This run uses the ASAP7 PDK with modified .lib files. The gates' delay, capacitance and power values were changed, so the results differ from those of the original ASAP7. The other PDK files (.lef, .gds, wire RC) are unchanged.

===== config.mk =====
export PLATFORM = asap7
export DESIGN_NAME = barrel_divider
export DESIGN_NICKNAME = d
export VERILOG_FILES = /design/src/rtl/barrel_divider_pkg.sv /design/src/rtl/barrel_divider_stage.sv /design/src/rtl/barrel_divider.sv
export SDC_FILE = /design/constraint.sdc
export NUM_CORES = 1
export LEC_CHECK = 0
export ABC_AREA = 1
export BUFFER_PORTS_ARGS = -buffer_cell BUFx2_ASAP7_75t_R
export CORE_UTILIZATION = 55
export CORNER = TC
export CTS_CLUSTER_SIZE = 16
export DETAILED_ROUTE_END_ITERATION = 10
export HOLD_SLACK_MARGIN = 8.0
export PLACE_DENSITY = 0.8
export REMOVE_ABC_BUFFERS = 1
export SYNTH_ARGS = -nofsm -noshare
export SYNTH_HDL_FRONTEND = slang
export SYNTH_SLANG_ARGS = --single-unit
export TC_NLDM_LIB_FILES = /design/modified/asap7sc7p5t_AO_RVT_TT_nldm_211120.lib /design/modified/asap7sc7p5t_INVBUF_RVT_TT_nldm_220122.lib /design/modified/asap7sc7p5t_OA_RVT_TT_nldm_211120.lib /design/modified/asap7sc7p5t_SIMPLE_RVT_TT_nldm_211120.lib /design/modified/asap7sc7p5t_SEQ_RVT_TT_nldm_220123.lib

===== constraint.sdc =====
# times in ps, capacitances in fF
create_clock -name clk -period 480 [get_ports clk]
set_clock_uncertainty 5 [all_clocks]
set_input_delay 24 -clock clk [delete_from_list [all_inputs] [get_ports clk]]
set_output_delay 24 -clock clk [all_outputs]
set_load 5 [all_outputs]

===== src/rtl/barrel_divider_pkg.sv =====
// Shared constants for the barrel divider: default widths and the barrel stage count.
// Stage count is clog2 of the data width: one stage per shift_n bit that can move data.
package barrel_divider_pkg;

    localparam int DEFAULT_WIDTH   = 8;
    localparam int DEFAULT_SHIFT_W = 4;
    localparam int STAGE_COUNT     = $clog2(DEFAULT_WIDTH);

    // Stages needed for an arbitrary width; used when WIDTH is overridden.
    function automatic int stage_count(input int width);
        return $clog2(width);
    endfunction

endpackage


===== src/rtl/barrel_divider_stage.sv =====
// One barrel stage: arithmetic right shift by a fixed amount S when enabled,
// otherwise pass the data through unchanged.
module barrel_shift_stage #(
    parameter int WIDTH = 8,
    parameter int S     = 1
) (
    input  logic [WIDTH-1:0] data_i,
    input  logic             en,
    output logic [WIDTH-1:0] data_o
);

    logic [WIDTH-1:0] shifted;

    assign shifted = WIDTH'($signed(data_i) >>> S);
    assign data_o  = en ? shifted : data_i;

endmodule


===== src/rtl/barrel_divider.sv =====
// Signed divide by 2^n (floor): log2 barrel of arithmetic shift stages,
// a saturation mux for n >= WIDTH, and a single output register.
module barrel_divider
    import barrel_divider_pkg::*;
#(
    parameter int WIDTH   = DEFAULT_WIDTH,
    parameter int SHIFT_W = DEFAULT_SHIFT_W
) (
    input  logic               clk,
    input  logic               rst_n,
    input  logic [WIDTH-1:0]   x,
    input  logic [SHIFT_W-1:0] shift_n,
    output logic [WIDTH-1:0]   y
);

    localparam int STAGES = stage_count(WIDTH);
    localparam logic [SHIFT_W-1:0] WIDTH_N = SHIFT_W'(WIDTH);

    logic [WIDTH-1:0] stage_data [0:STAGES];
    logic             saturate;
    logic [WIDTH-1:0] y_d;
    logic [WIDTH-1:0] y_q;

    assign stage_data[0] = x;

    generate
        for (genvar gi = 0; gi < STAGES; gi++) begin : g_stage
            barrel_shift_stage #(
                .WIDTH (WIDTH),
                .S     (1 << gi)
            ) u_stage (
                .data_i (stage_data[gi]),
                .en     (shift_n[gi]),
                .data_o (stage_data[gi+1])
            );
        end
    endgenerate

    // Any count at or beyond the width leaves only sign bits, including
    // counts carried solely in shift_n bits above the barrel stages.
    assign saturate = (shift_n >= WIDTH_N);

    always_comb begin
        y_d = stage_data[STAGES];
        if (saturate) begin
            y_d = {WIDTH{x[WIDTH-1]}};
        end
    end

    always_ff @(posedge clk or negedge rst_n) begin
        if (!rst_n) begin
            y_q <= '0;
        end else begin
            y_q <= y_d;
        end
    end

    assign y = y_q;

endmodule


===== asap7_excerpts/config.mk =====
# From asap7/config.mk (excerpt)
# The design's config.mk overrides what is set with ?=.
export DONT_USE_CELLS          = *x1p*_ASAP7* *xp*_ASAP7*
export DONT_USE_CELLS          += SDF* ICG*
export PLACE_DENSITY ?= 0.60
export MIN_ROUTING_LAYER       ?= M2
export MIN_CLK_ROUTING_LAYER   ?= M4
export MAX_ROUTING_LAYER       ?= M7

===== asap7_excerpts/tech.lef =====
# From asap7/lef/asap7_tech_1x_201209.lef (excerpt)
LAYER M1
  TYPE ROUTING ;
  DIRECTION VERTICAL ;
  PITCH 0.036 ;
  WIDTH 0.018 ;
END M1
LAYER M2
  TYPE ROUTING ;
  DIRECTION HORIZONTAL ;
  WIDTH 0.018 ;
  PITCH 0.045 0.036 ;
END M2
LAYER M3
  TYPE ROUTING ;
  DIRECTION VERTICAL ;
  PITCH 0.036 ;
  WIDTH 0.018 ;
END M3
LAYER M4
  TYPE ROUTING ;
  DIRECTION HORIZONTAL ;
  PITCH 0.048 ;
  WIDTH 0.024 ;
END M4
LAYER M5
  TYPE ROUTING ;
  DIRECTION VERTICAL ;
  PITCH 0.048 ;
  WIDTH 0.024 ;
END M5
LAYER M6
  TYPE ROUTING ;
  DIRECTION HORIZONTAL ;
  PITCH 0.064 ;
  WIDTH 0.032 ;
END M6
LAYER M7
  TYPE ROUTING ;
  DIRECTION VERTICAL ;
  PITCH 0.064 ;
  WIDTH 0.032 ;
  TYPE ROUTING ;
  DIRECTION VERTICAL ;
END M7
# From asap7/lef/asap7sc7p5t_28_R_1x_220121a.lef (excerpt)
SITE asap7sc7p5t
  CLASS CORE ;
  SIZE 0.054 BY 0.270 ;
END asap7sc7p5t

===== asap7_excerpts/setRC.tcl =====
# From asap7/setRC.tcl (excerpt)
# kohm/um and fF/um, for estimates until the routed wires are extracted.
set_layer_rc -layer M2 -resistance 4.62311E-02 -capacitance 1.84542E-01
set_layer_rc -layer M3 -resistance 3.63251E-02 -capacitance 1.53955E-01
set_layer_rc -layer M4 -resistance 2.03083E-02 -capacitance 1.89434E-01
set_layer_rc -layer M5 -resistance 1.93005E-02 -capacitance 1.71593E-01
set_layer_rc -layer M6 -resistance 1.18619E-02 -capacitance 1.76146E-01
set_layer_rc -layer M7 -resistance 1.25311E-02 -capacitance 1.47030E-01
set_wire_rc -signal -resistance 3.23151E-02 -capacitance 1.73323E-01
set_wire_rc -clock -resistance 5.13971E-02 -capacitance 1.44549E-01

===== asap7_excerpts/modified/cells.lib =====
/* modified .lib: these are not the original PDK's values */
/* An excerpt, not the whole library; the values are the modified ones that the flow read. It holds,
   for a selection of cell families, the type with the most total area after synthesis of the first
   run. Some cells of the worst setup path after synthesis of the first run are included. Delay
   tables are given for some arcs of that path, cut to the rows and columns near its slews and
   loads. The other tables are samples, cut to their first index points. Units and nominal
   conditions, the same in each file, are given once. Other cells, attributes and tables are
   omitted. */
/* /design/modified/asap7sc7p5t_AO_RVT_TT_nldm_211120.lib (modified) */
library (asap7sc7p5t_AO_RVT_TT_nldm_211120) {
  delay_model : table_lookup;
  capacitive_load_unit (1,ff);
  leakage_power_unit : "1pW";
  time_unit : "1ps";
  voltage_unit : "1V";
  nom_voltage : 0.7;
  lu_table_template (delay_template_7x7_x1) {
    variable_1 : input_net_transition;
    variable_2 : total_output_net_capacitance;
  }
  power_lut_template (power_template_7x7_x1) {
    variable_1 : input_transition_time;
    variable_2 : total_output_net_capacitance;
  }
  cell (AOI21x1_ASAP7_75t_R) {
    area : 0.11664;
    leakage_power () {
      value : 109.185;
    }
    pin (Y) {
      direction : output;
      function : "(!A1 * !B) + (!A2 * !B)";
      timing () {
        related_pin : "A2";
        timing_sense : negative_unate;
        timing_type : combinational;
        cell_fall (delay_template_7x7_x1) {
          index_1 ("10, 20");
          index_2 ("1.44, 2.88");
          values ( \
            "15.2607, 20.9429", \
            "18.3051, 24.2501" \
          );
        }
      }
      internal_power () {
        related_pin : "B";
        when : "(!A1 * !A2)";
        rise_power (power_template_7x7_x1) {
          index_1 ("5, 10");
          index_2 ("0.36, 0.72, 1.44");
          values ( \
            "0.324681, 0.329733, 0.335898", \
            "0.317327, 0.323611, 0.329295" \
          );
        }
      }
    }
    pin (A1) {
      direction : input;
      capacitance : 0.878891;
    }
    pin (A2) {
      direction : input;
      capacitance : 0.760998;
    }
    pin (B) {
      direction : input;
      capacitance : 0.896152;
    }
  }
}
/* /design/modified/asap7sc7p5t_INVBUF_RVT_TT_nldm_220122.lib (modified) */
library (asap7sc7p5t_INVBUF_RVT_TT_nldm_211120) {
  lu_table_template (delay_template_7x7_x1) {
    variable_1 : input_net_transition;
    variable_2 : total_output_net_capacitance;
  }
  cell (BUFx12f_ASAP7_75t_R) {
    area : 0.26244;
    leakage_power () {
      value : 1129.59;
    }
    pin (Y) {
      direction : output;
      function : "A";
    }
    pin (A) {
      direction : input;
      capacitance : 2.64745;
    }
  }
  cell (BUFx3_ASAP7_75t_R) {
    area : 0.08748;
    pin (Y) {
      direction : output;
      function : "A";
      timing () {
        related_pin : "A";
        timing_sense : positive_unate;
        timing_type : combinational;
        cell_fall (delay_template_7x7_x1) {
          index_1 ("5, 10");
          index_2 ("5.76, 11.52");
          values ( \
            "37.5582, 48.5972", \
            "40.3772, 51.4537" \
          );
        }
      }
    }
    pin (A) {
      direction : input;
      capacitance : 0.711437;
    }
  }
  cell (INVx1_ASAP7_75t_R) {
    area : 0.04374;
    leakage_power () {
      value : 71.6223;
    }
    pin (Y) {
      direction : output;
      function : "!A";
    }
    pin (A) {
      direction : input;
      capacitance : 0.663323;
    }
  }
  cell (INVx2_ASAP7_75t_R) {
    area : 0.05832;
    pin (Y) {
      direction : output;
      function : "!A";
      timing () {
        related_pin : "A";
        timing_sense : negative_unate;
        timing_type : combinational;
        cell_rise (delay_template_7x7_x1) {
          index_1 ("20, 40");
          index_2 ("1.44, 2.88, 5.76, 11.52");
          values ( \
            "16.3846, 21.9324, 30.7551, 47.5271", \
            "22.006, 29.7236, 41.1606, 58.6083" \
          );
        }
      }
    }
    pin (A) {
      direction : input;
      capacitance : 1.27631;
    }
  }
}
/* /design/modified/asap7sc7p5t_OA_RVT_TT_nldm_211120.lib (modified) */
library (asap7sc7p5t_OA_RVT_TT_nldm_211120) {
  lu_table_template (delay_template_7x7_x1) {
    variable_1 : input_net_transition;
    variable_2 : total_output_net_capacitance;
  }
  cell (OAI21x1_ASAP7_75t_R) {
    area : 0.11664;
    leakage_power () {
      value : 149.891;
    }
    pin (Y) {
      direction : output;
      function : "(!A1 * !A2) + (!B)";
      timing () {
        related_pin : "A1";
        timing_sense : negative_unate;
        timing_type : combinational;
        cell_rise (delay_template_7x7_x1) {
          index_1 ("5, 10");
          index_2 ("0.72, 1.44");
          values ( \
            "17.667, 22.5402", \
            "20.2611, 25.1832" \
          );
        }
      }
    }
    pin (A1) {
      direction : input;
      capacitance : 1.29038;
    }
    pin (A2) {
      direction : input;
      capacitance : 1.1049;
    }
    pin (B) {
      direction : input;
      capacitance : 1.4508;
    }
  }
}
/* /design/modified/asap7sc7p5t_SIMPLE_RVT_TT_nldm_211120.lib (modified) */
library (asap7sc7p5t_SIMPLE_RVT_TT_nldm_211120) {
  lu_table_template (delay_template_7x7_x1) {
    variable_1 : input_net_transition;
    variable_2 : total_output_net_capacitance;
  }
  power_lut_template (power_template_7x7_x1) {
    variable_1 : input_transition_time;
    variable_2 : total_output_net_capacitance;
  }
  cell (AND2x2_ASAP7_75t_R) {
    area : 0.08748;
    leakage_power () {
      value : 143.795;
    }
    pin (Y) {
      direction : output;
      function : "(A * B)";
      timing () {
        related_pin : "A";
        timing_sense : positive_unate;
        timing_type : combinational;
        cell_rise (delay_template_7x7_x1) {
          index_1 ("5, 10");
          index_2 ("1.44, 2.88");
          values ( \
            "26.8816, 31.8385", \
            "28.5572, 33.4992" \
          );
        }
      }
    }
    pin (A) {
      direction : input;
      capacitance : 0.536492;
    }
    pin (B) {
      direction : input;
      capacitance : 0.584217;
    }
  }
  cell (NAND2x1_ASAP7_75t_R) {
    area : 0.08748;
    leakage_power () {
      value : 87.5861;
    }
    pin (Y) {
      direction : output;
      function : "(!A) + (!B)";
    }
    pin (A) {
      direction : input;
      capacitance : 0.901067;
    }
    pin (B) {
      direction : input;
      capacitance : 0.901201;
    }
  }
  cell (NAND2x2_ASAP7_75t_R) {
    area : 0.1458;
    pin (Y) {
      direction : output;
      function : "(!A) + (!B)";
      timing () {
        related_pin : "B";
        timing_sense : negative_unate;
        timing_type : combinational;
        cell_rise (delay_template_7x7_x1) {
          index_1 ("20, 40, 80");
          index_2 ("1.44, 2.88");
          values ( \
            "19.5037, 24.533", \
            "26.0787, 32.8373", \
            "35.42, 44.8018" \
          );
        }
      }
    }
    pin (A) {
      direction : input;
      capacitance : 1.74907;
    }
    pin (B) {
      direction : input;
      capacitance : 1.85596;
    }
  }
  cell (NOR2x1_ASAP7_75t_R) {
    area : 0.08748;
    leakage_power () {
      value : 85.3453;
    }
    pin (Y) {
      direction : output;
      function : "(!A * !B)";
      timing () {
        related_pin : "A";
        timing_sense : negative_unate;
        timing_type : combinational;
        cell_rise (delay_template_7x7_x1) {
          index_1 ("5, 10, 20");
          index_2 ("0.72, 1.44");
          values ( \
            "11.4902, 14.9637", \
            "13.3517, 16.8526", \
            "16.3073, 20.2029" \
          );
        }
      }
      internal_power () {
        related_pin : "B";
        rise_power (power_template_7x7_x1) {
          index_1 ("5, 10, 20");
          index_2 ("0.72, 1.44");
          values ( \
            "0.321594, 0.327897", \
            "0.311398, 0.321096", \
            "0.304398, 0.309565" \
          );
        }
      }
    }
    pin (A) {
      direction : input;
      capacitance : 1.04141;
    }
    pin (B) {
      direction : input;
      capacitance : 1.05787;
    }
  }
  cell (TIEHIx1_ASAP7_75t_R) {
    area : 0.04374;
    leakage_power () {
      value : 1.2188;
    }
    pin (H) {
      direction : output;
      function : "1";
    }
  }
}
/* /design/modified/asap7sc7p5t_SEQ_RVT_TT_nldm_220123.lib (modified) */
library (asap7sc7p5t_SEQ_RVT_TT_nldm_220123) {
  lu_table_template (delay_template_7x7) {
    variable_1 : input_net_transition;
    variable_2 : total_output_net_capacitance;
  }
  power_lut_template (passive_power_template_7x1) {
    variable_1 : input_transition_time;
  }
  cell (DFFASRHQNx1_ASAP7_75t_R) {
    area : 0.37908;
    leakage_power () {
      value : 219.302;
    }
    pin (QN) {
      direction : output;
      function : "IQN";
      timing () {
        related_pin : "CLK";
        timing_sense : non_unate;
        timing_type : rising_edge;
        cell_rise (delay_template_7x7) {
          index_1 ("5, 10");
          index_2 ("0.72, 1.44");
          values ( \
            "74.3647, 81.8853", \
            "76.8655, 84.3836" \
          );
        }
      }
    }
    pin (CLK) {
      direction : input;
      capacitance : 0.384206;
      internal_power () {
        when : "(!D * !RESETN * !SETN * !QN)";
        rise_power (passive_power_template_7x1) {
          index_1 ("5, 10");
          values ( \
            "0.456594, 0.451625" \
          );
        }
      }
    }
    pin (D) {
      direction : input;
      capacitance : 0.466194;
    }
    pin (RESETN) {
      direction : input;
      capacitance : 0.614026;
    }
    pin (SETN) {
      direction : input;
      capacitance : 0.895944;
    }
    ff (IQN,IQNN) {
      clear : "!SETN";
      clocked_on : "CLK";
      next_state : "!D";
      preset : "!RESETN";
    }
  }
}

# results with the modified .lib
# Yosys cells after proc, flatten, opt, wreduce, memory -nomap -nowiden
# Index checks and enable logic that the tools add are counted.
[totals] wordCells=6 latch_bits=0 register_bits=8 output_inout_bits=8 romBits=0 ramBits=0 n_memories=0
[op_classes] order_cmp=1 mux=4 bitwise_logic=0 n_reduce_logical=0 n_eq_ne=0 shifts=0 add_sub_neg=0 div_mod_pow=0 multipliers=0
[ops] op="$mux 7" n=4
[ops] op="$ge 4x4->1 const B" n=1

# Depth between registers and ports, before layout
# Gate-level depths: netlist of the first run.
[depth] word_depth=4 ltp_mapped=8 ltp_nobuf=7

# By module
# From an unflattened synthesis of the first run, not the netlist that was laid out.
[hier_totals] hier_cells=103 hier_area_um2=12.087
[by_module_without_submodules] module="barrel_divider" cells_each=35 n_inst=1 area_each_um2=5.045
[by_module_without_submodules] module="barrel_shift_stage at g_stage[0].u_stage" cells_each=24 n_inst=1 area_each_um2=3.208
[by_module_without_submodules] module="barrel_shift_stage at g_stage[1].u_stage" cells_each=23 n_inst=1 area_each_um2=1.939
[by_module_without_submodules] module="barrel_shift_stage at g_stage[2].u_stage" cells_each=21 n_inst=1 area_each_um2=1.895

# Least setup slack after synthesis of the first run
# Ideal clock, no wire load.
[synth_path] path_kind="input to register" startpoint="input port shift_n[1]" endpoint="register y_q[2], in the netlist y[2]" n_path_buf=1 cell_stages=6 setup_slack_ps=251.7 arrival_ps=182.9 t_required_ps=434.6 cell_sequence="BUFx3 -> INVx2 -> AOI21x1 -> INVx2 -> AOI21x1 -> NAND2x2"
[synth_between] elab_chain_len=3
[synth_rtl] item="start, declared" line_no="barrel_divider.sv:12" text="input logic [SHIFT_W-1:0] shift_n,"
[synth_rtl] item="parallel branches: the longest is 2 deep, another holds $ge 4x4->1"
[synth_rtl] item="$mux 7 (*)" line_no="barrel_divider.sv:45" text="if (saturate) begin"
[synth_rtl] item="named net y_d[2]" line_no="barrel_divider.sv:21" text="logic [WIDTH-1:0] y_d;"
[synth_rtl] item="end signal, assigned" line_no="barrel_divider.sv:54" text="y_q <= y_d;"
[synth_rtl] item="end, declared" line_no="barrel_divider.sv:22" text="logic [WIDTH-1:0] y_q;"
# Mark *: on every way through the listed nets, which the timed path passes.

# Final worst setup path of the first run
[layout_path] startpoint="register y_q[7], in the netlist y[7]" endpoint="output port y[7]"
[layout_lines] item="end, declared" line_no="barrel_divider.sv:13" text="output logic [WIDTH-1:0] y"
# No word-level cell between the ends.

# Use of the excerpt's cells after synthesis of the first run
[synth_cells_by_type] cell="DFFASRHQNx1" n=8 total_area_um2=3.033
[synth_cells_by_type] cell="AOI21x1" n=15 total_area_um2=1.750
[synth_cells_by_type] cell="NOR2x1" n=9 total_area_um2=0.787
[synth_cells_by_type] cell="NAND2x1" n=8 total_area_um2=0.700
[synth_cells_by_type] cell="INVx1" n=15 total_area_um2=0.656
[synth_cells_by_type] cell="INVx2" n=5 total_area_um2=0.292
[synth_cells_by_type] cell="NAND2x2" n=2 total_area_um2=0.292
[synth_cells_by_type] cell="AND2x2" n=3 total_area_um2=0.262
[synth_cells_by_type] cell="BUFx12f" n=1 total_area_um2=0.262
[synth_cells_by_type] cell="OAI21x1" n=2 total_area_um2=0.233
[synth_cells_by_type] cell="BUFx3" n=1 total_area_um2=0.087
[synth_cells_by_type] cell="TIEHIx1" n=1 total_area_um2=0.044
[synth_cells_by_type] cell="other types (4)" n=9 total_area_um2=1.108
[synth_cells_by_type] cell="all cells" n=79 total_area_um2=9.506

# Cell delays on the worst setup path before layout of the first run
# Ideal clock, no wire load.
[synth_launch] path_kind="input to register" port_arrival_ps=24.0
[synth_arcs] cell="BUFx3" pins="A -> Y" edges="fall -> fall" input_transition_ps=0.0 load_fF=6.36 arc_delay_ps=35.9
[synth_arcs] cell="INVx2" pins="A -> Y" edges="fall -> rise" input_transition_ps=31.2 load_fF=6.38 arc_delay_ps=38.4
[synth_arcs] cell="AOI21x1" pins="A1 -> Y" edges="rise -> fall" input_transition_ps=49.8 load_fF=1.28 arc_delay_ps=27.3
[synth_arcs] cell="INVx2" pins="A -> Y" edges="fall -> rise" input_transition_ps=30.7 load_fF=1.20 arc_delay_ps=18.3
[synth_arcs] cell="AOI21x1" pins="A2 -> Y" edges="rise -> fall" input_transition_ps=20.0 load_fF=1.86 arc_delay_ps=20.0
[synth_arcs] cell="NAND2x2" pins="B -> Y" edges="fall -> rise" input_transition_ps=30.5 load_fF=0.47 arc_delay_ps=18.9
[synth_path_end] arrival_ps=182.9 t_required_ps=434.6 setup_slack_ps=251.7

# results with the modified .lib
==> impl_metrics.env, run 1 <==
export IMPL_min_from="shift_n[3]"
export IMPL_fin_crit_sh_pct=52.1
export IMPL_synth_compound_area_share_pct=24.5
export IMPL_worstSetupPathType="reg -> out"
export IMPL_finalNetCount=129
export IMPL_rsz0062_at_grt="no"
export IMPL_ir_drop_v=0.00159
export IMPL_yosysWarnings=1
export IMPL_cts_tree="done"
export IMPL_portBuffers=21
export IMPL_num_rows=15
export IMPL_ys_ff_latch=8
export IMPL_grt_pass1_vias=723
export IMPL_hold_viol=0
export IMPL_num_vias=675
export IMPL_synth_comb_area_leader="simple AND/OR/NAND/NOR gates"
export IMPL_synthSimpleGateAreaFrac_pct=27.9
export IMPL_cap_violations=0
export IMPL_critPathMaxFanout=1
export IMPL_die_w_um=6.16
export IMPL_globalplace_congestion=0.495
export IMPL_cts_resized_gates=0
export IMPL_synthXorXnorAreaFrac_pct=0
export IMPL_die_height_um=6.16
export IMPL_place_area_um2=11.9
export IMPL_whs_endpoint="y[2]"
export IMPL_slew_headroom_pct=62.8
export IMPL_required_ps=451
export IMPL_worst_setup_hold_path_clk_slew_ps=21
export IMPL_setup_viol=0
export IMPL_hold_class="in -> reg"
export IMPL_netlist_cell_type_count=16
export IMPL_period_needed_ps=250
export IMPL_ant_nets=0
export IMPL_drive_gt1_share_pct=37.2
export IMPL_core_area_um2=16.6
export IMPL_largest_register_ffs=8
export IMPL_grt_pass1_wl_um=278
export IMPL_via_per_inst=4.72
export IMPL_place_hpwl_um=135
export IMPL_yosysSeqAreaShare_pct=31.9
export IMPL_status="finished, final reports clean"
export IMPL_syn_inst=79
export IMPL_die_area_um2=37.9
export IMPL_area_delta_synth_final_pct=31.0
export IMPL_worstMarginPinSlew_ps=119
export IMPL_numCtsBuffers=3
export IMPL_powerDensity_nw_per_um2=5320
export IMPL_wirelength_um=146
export IMPL_initial_utilization_pct=57.2
export IMPL_root_buffer="BUFx2"
export IMPL_tns_ps=0
export IMPL_grt_remaining_overflow=0
export IMPL_grt_start_max_net_pins=11
export IMPL_htreeDepth=1
export IMPL_drt_wirelength_per_cell_um=1.02
export IMPL_first_pass_iters=2
export IMPL_drt_iter0_drc=2
export IMPL_synth_fa_ha_area_share_pct=0
export IMPL_total_power_w=0.0000663
export IMPL_crit_arrival_ps=221
export IMPL_drc=0
export IMPL_fmax_mhz=4000
export IMPL_cts_max_path_buffers=2
export IMPL_crit_path_start_kind="register"
export IMPL_drv_slew=0
export IMPL_avgSynthCellArea_um2=0.120
export IMPL_final_util_pct=74.9
export IMPL_p_leak_nw=8.14
export IMPL_design_area_um2=12.5
export IMPL_grt_use_total_pct=6.01
export IMPL_endpoint_kind="output pin"
export IMPL_syn_area_um2=9.51
export IMPL_io_pins=22
export IMPL_holdPathStages=4
export IMPL_holdWs_ps=17.0
export IMPL_antenna_cells=0
export IMPL_clkSinkCount=8
-- worst max-delay path, stage by stage (launching register included) --
cell         delay [ps]
DFFASRHQNx1          85
INVx1                20
BUFx2                51
-- layer usage --
metal / share of wire, % / vias to the layer above / wire length [µm] / track usage [%]
M2: 29 / 342 / 43 / 9.62
M6: 0 / 0 / 0 / 0
M4: 8.9 / 10 / 13 / 2.25
M1: - / 296 / - / -
M7: 0 / - / 0 / 0
M3: 56 / 27 / 82 / 13.8
M5: 4.8 / 0 / 7 / 3.52
-- Yosys cell counts (all sizes together) --
| library cell | instances | area (µm²) |
|---|---|---|
| TIEHI | 1 | 0.0437 |
| NAND3 | 2 | 0.321 |
| AO21 | 4 | 0.350 |
| AOI21 | 15 | 1.75 |
| BUF | 2 | 0.350 |
| OAI21 | 2 | 0.233 |
| NAND2 | 10 | 0.991 |
| DFFASRHQN | 8 | 3.03 |
| INV | 21 | 1.09 |
| AND2 | 3 | 0.262 |
| NOR2 | 11 | 1.08 |
-- cell families (layout without fill, tap and decap cells) --
kind of cell    after synthesis  in the layout
simple gates                 26             26
buf+inv                      23             50
compound gates               21             21
flops                         8              8
other cells                   1              8
-- stage by stage --
step | cells | setup WS [ps]
2_1_floorplan | 84 | 257
3_3_place_gp | 135 | 193
3_5_place_dp | 135 | 189
4_1_cts | 143 | 228
5_1_grt | 143 | 219
6_report | 143 | 230
-- area by class of cell --
cell class | count | area (µm²)
Inverter | 21 | 1.09
Tie cell | 8 | 0.350
Tap cell | 30 | 0.875
Fill cell | 106 | 4.17
Multi-Input combinational cell | 47 | 4.99
Sequential cell | 8 | 3.03
Timing Repair Buffer | 26 | 1.90
Clock buffer | 3 | 0.219
-- report_power, final --
group          internal, W  switching [W]  total (W)
Combinational    0.0000102      0.0000133  0.0000235
Clock           0.00000663     0.00000548  0.0000121
Sequential       0.0000302    0.000000503  0.0000307
-- layout by cell type, fill, tap and decap left out --
master / n
NOR2x1: 9
AO21x1: 4
BUFx2: 29
AOI21x1: 15
NAND2x2: 2
INVx8: 1
INVx1: 15
NAND3x1: 2
AND2x2: 3
TIEHIx1: 8
DFFASRHQNx1: 8
NOR2x2: 2
INVx2: 5
OAI21x1: 2
NAND2x1: 8
-- worst max-delay path by stage --
| stage | to | slack, ps | startpoint |
|---|---|---|---|
| after floorplan | y[1] | 257 | shift_n[2] |
| after global placement | y[1] | 193 | shift_n[0] |
| after detailed placement | y[1] | 189 | shift_n[0] |
| after CTS | y[7] | 228 | y[7] |
| after global routing | y[2] | 219 | y[2] |
| final | y[7] | 230 | y[7] |
-- timing repair --
item                      in CTS  in global routing
hold buffers                   5                  0
hold endpoints to repair       9                  0
setup buffers                  0                  0
Note: power is estimated with default switching activity, not from simulation.
==> run 2: changes to the inputs <==
ABC_AREA = 0   (was 1)
CORE_UTILIZATION = 45   (was 55)
PLACE_DENSITY = 0.71   (was 0.8)
clock period = 210 ps   (was 480 ps; I/O delays follow)
# results with the modified .lib
==> run 2 against run 1 <==
Compared with the run above:
- the flow now finishes with violations (negative setup slack)
- global-route usage down 0.89 points
- setup slack lost 250 ps
- final cell count stayed put
- highest routed layer unchanged
==> impl_metrics.env, run 2 <==
export IMPL_status="finished with violations"
export IMPL_violations="negative setup slack"
export IMPL_crit_arrival_ps=214
export IMPL_portBuffers=21
export IMPL_grt_pass1_vias=702
export IMPL_yosysWarnings=1
export IMPL_drc=0
export IMPL_drive_gt1_share_pct=55.8
export IMPL_crit_path_top_delay_cell="DFFASRHQNx1"
export IMPL_die_w_um=6.37
export IMPL_initial_utilization_pct=49.2
export IMPL_drt_iter0_drc=3
export IMPL_clkPwrFrac_pct=17.6
export IMPL_power_frac_comb_pct=38.2
export IMPL_grt_use_total_pct=5.12
export IMPL_fin_ws_ps=-19.5
export IMPL_drt_wirelength_per_cell_um=1.12
export IMPL_avgSynthCellArea_um2=0.123
export IMPL_holdWs_ps=13.6
export IMPL_rsz0062_at_grt="yes"
export IMPL_first_pass_iters=2
export IMPL_dp_cells=136
export IMPL_globalplace_congestion=0.476
export IMPL_netlist_cell_type_count=19
export IMPL_mostFrequentLayoutCell="BUFx3"
export IMPL_grt_pass1_wl_um=259
export IMPL_cap_violations=0
export IMPL_place_hpwl_um=138
export IMPL_worstMarginPinSlew_ps=56.7
export IMPL_io_pins=22
export IMPL_synthMostInstantiatedCell="INVx1"
export IMPL_die_area_um2=40.6
export IMPL_p_sw_share_pct=24.7
export IMPL_fmax_mhz=4360
export IMPL_critPathMaxFanout=1
export IMPL_fin_crit_sh_pct=109
export IMPL_synthArstFlopShare_pct=100
export IMPL_wl_m3_um=82
export IMPL_area_delta_synth_final_pct=48.5
export IMPL_hold_class="in -> async"
export IMPL_die_height_um=6.37
export IMPL_syn_area_um2=8.60
export IMPL_finalNetCount=129
export IMPL_worst_setup_hold_path_clk_slew_ps=21
export IMPL_antenna_cells=0
export IMPL_required_ps=195
export IMPL_drv_slew=0
export IMPL_path_cells="INVx1, BUFx3"
export IMPL_root_buffer="BUFx2"
export IMPL_seq_power_share_pct=44.1
export IMPL_via_per_inst=5.03
export IMPL_cts_tree="done"
export IMPL_period_needed_ps=230
export IMPL_ant_nets=0
export IMPL_worstSetupPathType="reg -> out"
export IMPL_m4_length_um=11
export IMPL_powerDensity_nw_per_um2=12400
export IMPL_htreeDepth=1
export IMPL_grt_remaining_overflow=0
export IMPL_layout_cells_non_filler=143
export IMPL_postCtsSetupRepairBufs=0
export IMPL_synthFlopType="DFFASRHQNx1"
export IMPL_wl_m2_um=50
export IMPL_crit_path_start_kind="register"
export IMPL_hold_viol=0
export IMPL_synthTopCellsByArea="DFFASRHQNx1 (35%), AO21x1 (10%), AND2x2 (9.2%)"
export IMPL_synth_top_cell_by_area="DFFASRHQNx1"
export IMPL_netlist_top_cells_count="INVx1 (14), AO21x1 (10), AND2x2 (9)"
export IMPL_ys_ff_latch=8
export IMPL_wirelength_um=160
export IMPL_p_leak_nw=10.1
export IMPL_syn_inst=70
export IMPL_clkSinkCount=8
export IMPL_p_int_w=0.000119
export IMPL_num_rows=15
export IMPL_grt_start_max_net_pins=9
export IMPL_cts_max_path_buffers=2
export IMPL_yosysSeqAreaShare_pct=35.3
export IMPL_largest_register_ffs=8
export IMPL_layout_common_cells="BUFx3 (19), BUFx2 (18), INVx1 (13), AO21x1 (10), AND2x2 (9)"
export IMPL_preCtsSetupSlack_ps=-67.7
export IMPL_ir_drop_v=0.00424
export IMPL_switching_power_w=0.0000390
export IMPL_setup_viol=8
export IMPL_slowest_delay_ps=84
export IMPL_slew_headroom_pct=82.3
export IMPL_core_area_um2=17.5
export IMPL_total_power_w=0.000158
export IMPL_endpoint_kind="output pin"
export IMPL_numCtsBuffers=3
export IMPL_num_vias=720
export IMPL_synth_top_cell_area_share_pct=35.3
run 2: changes by cell type in the layout (fill, tap and decap cells not counted), moves of 3 or more:
cell     previous run  this run
BUFx3               0        19
AOI21x1            15         0
BUFx2              29        18
NOR2x1              9         2
AND2x2              3         9
AO21x1              4        10
NAND2x1             8         2
OA21x2              0         5
INVx2               5         1
OA211x2             0         4
AO211x2             0         3
run 2: timing repair:
action                                  in CTS  in global routing
endpoints found under the hold margin        9                  0
pin swaps                                    0                  1
hold buffers                                 4                  0
resized for setup                            8                  4
endpoints found under the setup margin       8                 10
run 2: power by group through the flow:
| stage | Clock, W | Combinational [W] | Sequential (W) |
|---|---|---|---|
| 2_1_floorplan | 0 | 0.0000366 | 0.0000714 |
| 3_3_place_gp | 0 | 0.0000564 | 0.0000714 |
| 3_5_place_dp | 0 | 0.0000566 | 0.0000714 |
| 4_1_cts | 0.0000280 | 0.0000597 | 0.0000698 |
| 5_1_grt | 0.0000290 | 0.0000626 | 0.0000698 |
| 6_report | 0.0000279 | 0.0000604 | 0.0000697 |
run 2: cell families (layout without fill, tap and decap cells):
| family | Yosys count | after routing | share of synthesized area [%] |
|---|---|---|---|
| compound gates | 25 | 25 | 34.1 |
| simple gates | 19 | 19 | 19.7 |
| buf+inv | 17 | 53 | 10.5 |
| flops | 8 | 8 | 35.3 |
| other cells | 1 | 8 | 0.508 |
run 2: area by class of cell:
type / instances / area, µm²
sequential: 8 / 3.03
tap: 30 / 0.875
inverter: 14 / 0.627
tie: 8 / 0.350
multi-input combinational: 44 / 4.62
fill: 94 / 4.72
clock buffer: 3 / 0.219
timing repair buffer: 36 / 3.05
run 2: metrics by stage:
stage / util (%) / area, µm² / TNS, ps
floorplan: - / 8.62 / -10.6
global placement: 68.8 / 12.0 / -307
detailed placement: 68.8 / 12.0 / -315
CTS: 72.4 / 12.7 / -160
global route: 73.0 / 12.8 / -198
finish: 73.0 / 12.8 / -150
run 2: worst max-delay path: cells and delay by family, from the launching register on:
kind	cells	cell delay (ps)
DFF	1	84
buffers and inverters	2	65
run 2: worst paths after layout:
path                       startpoint    to  slack, ps  depth (start not counted)
worst max-delay path             y[6]  y[6]        -20                          2
worst min-delay path            rst_n  y[6]         14                          4
max in group asynchronous       rst_n  y[3]        161                          4
min in group clk                 x[7]  y[7]         17                          3
run 2: layer usage:
metal / part of all wire (%) / global-route usage (%)
M2: 31 / 8.24
M3: 51 / 10.6
M4: 6.9 / 0.918
M5: 10 / 5.53
M6: 0 / 0
M7: 0 / 0
==> run 3: changes to the inputs <==
CORE_UTILIZATION = 40   (was 45)
PLACE_DENSITY = 0.65   (was 0.71)
SETUP_SLACK_MARGIN = 2.0   (was unset)
# results with the modified .lib
==> run 3 against run 2 <==
Compared with the run above:
- the flow still finishes with violations (negative setup slack)
- via count rose by 0.83%
- critical path depth unchanged
- sequential share of layout area shrank 0.081 points
- clock power is 1% lower
- hold slack better by 2.6 ps
- final cell count grew 1.4%
- total power is 0.38% lower
- first-iteration DRC count grew to 7.3 times the previous value
- design area up 0.34%
- critical path type unchanged
==> impl_metrics.env, run 3 (same netlist as run 2, synthesis figures left out) <==
export IMPL_required_ps=195
export IMPL_rsz0062_at_grt="yes"
export IMPL_crit_arrival_ps=213
export IMPL_fmax_mhz=4370
export IMPL_first_pass_iters=2
export IMPL_p_leak_nw=10.1
export IMPL_violations="negative setup slack"
export IMPL_fin_crit_sh_pct=109
export IMPL_grt_pass1_vias=813
export IMPL_setup_viol=8
export IMPL_worstSetupPathType="reg -> out"
export IMPL_num_vias=726
export IMPL_cts_max_path_buffers=2
export IMPL_crit_path_start="y[6]"
export IMPL_cap_violations=0
export IMPL_worstMarginPinSlew_ps=57.5
export IMPL_wl_m2_um=45
export IMPL_numCtsBuffers=3
export IMPL_core_area_um2=19.8
export IMPL_critPathMaxFanout=1
export IMPL_grt_start_max_net_pins=9
export IMPL_m4_length_um=15
export IMPL_place_hpwl_um=143
export IMPL_initial_utilization_pct=43.4
export IMPL_die_area_um2=44.0
export IMPL_die_w_um=6.64
export IMPL_place_area_um2=12.2
export IMPL_slew_headroom_pct=82.0
export IMPL_mostFrequentLayoutCell="BUFx2"
export IMPL_wl_m3_um=87
export IMPL_largest_register_ffs=8
export IMPL_num_rows=16
export IMPL_endpoint_kind="output pin"
export IMPL_worst_setup_hold_path_clk_slew_ps=21
export IMPL_grt_pass1_wl_um=295
export IMPL_io_pins=22
export IMPL_hold_viol=0
export IMPL_area_delta_synth_final_pct=49.0
export IMPL_htreeDepth=1
export IMPL_clkSinkCount=8
export IMPL_design_area_um2=12.8
export IMPL_globalplace_congestion=0.477
export IMPL_drc=0
export IMPL_die_height_um=6.64
export IMPL_drt_wirelength_per_cell_um=1.12
export IMPL_drv_slew=0
export IMPL_powerDensity_nw_per_um2=12300
export IMPL_fin_ws_ps=-18.9
export IMPL_ant_nets=0
export IMPL_grt_remaining_overflow=0
export IMPL_grt_use_total_pct=5.38
export IMPL_final_util_pct=64.6
export IMPL_portBuffers=21
export IMPL_wirelength_um=163
export IMPL_layout_common_cells="BUFx2 (19), BUFx3 (18), INVx1 (13), AO21x1 (10), AND2x2 (9)"
export IMPL_drive_gt1_share_pct=55.8
export IMPL_ir_drop_v=0.00431
export IMPL_drt_iter0_drc=22
export IMPL_crit_path_start_kind="register"
export IMPL_period_needed_ps=229
export IMPL_status="finished with violations"
export IMPL_total_power_w=0.000157
export IMPL_hold_class="in -> reg"
export IMPL_holdWs_ps=16.3
export IMPL_top_layer="M5"
export IMPL_root_buffer="BUFx2"
export IMPL_cts_tree="done"
export IMPL_via_per_inst=5.01
export IMPL_finalNetCount=129
export IMPL_critPathCapture="y[6]"
export IMPL_antenna_cells=0
-- run 3: layout make-up --
cell class                 count  area, µm²
sequential                     8       3.03
timing repair buffer          36       3.03
inverter                      14      0.627
tie                            8      0.350
fill                         128       7.01
tap                           32      0.933
multi-input combinational     44       4.62
clock buffer                   3      0.219
-- run 3: report_power, final --
group	internal, W	leakage [nW]	switching (W)
logic	0.0000351	8.73	0.0000250
registers	0.0000686	1.08	0.00000113
clock network	0.0000152	0.282	0.0000124
-- run 3: what timing repair did --
| action | CTS | global route |
|---|---|---|
| setup buffers | 0 | 0 |
| endpoints found under the hold margin | 9 | 0 |
| endpoints found under the setup margin | 9 | 8 |
| resized for setup | 10 | 0 |
| hold buffers | 4 | 0 |
-- run 3: metal layers --
layer | GRT usage [%] | vias up
M4 | 1.76 | 13
M3 | 11.9 | 35
M6 | 0 | 0
M2 | 8.24 | 366
M5 | 4.52 | 0
M1 | - | 312
M7 | 0 | -
-- run 3: worst min-delay path by stage --
stage / from / endpoint / slack (ps) / depth (start not counted)
after floorplan: rst_n / y[0] / -25 / 0
after global placement: rst_n / y[6] / 5 / 1
after detailed placement: rst_n / y[2] / 6 / 1
after CTS: x[7] / y[7] / 15 / 3
after global routing: x[7] / y[7] / 13 / 3
final: x[7] / y[7] / 16 / 3
-- run 3: metrics by stage --
| step | instances | worst slack, ps | TNS [ps] |
|---|---|---|---|
| after floorplan | 74 | -7.04 | -10.6 |
| after global placement | 138 | -68.5 | -298 |
| after detailed placement | 138 | -70.5 | -315 |
| after CTS | 145 | -21.3 | -160 |
| after global routing | 145 | -32.5 | -240 |
| final | 145 | -18.9 | -143 |
-- run 3: worst max-delay path, cell delays in order, from the launching register on --
cell         delay [ps]
DFFASRHQNx1          84
INVx1                21
BUFx3                44
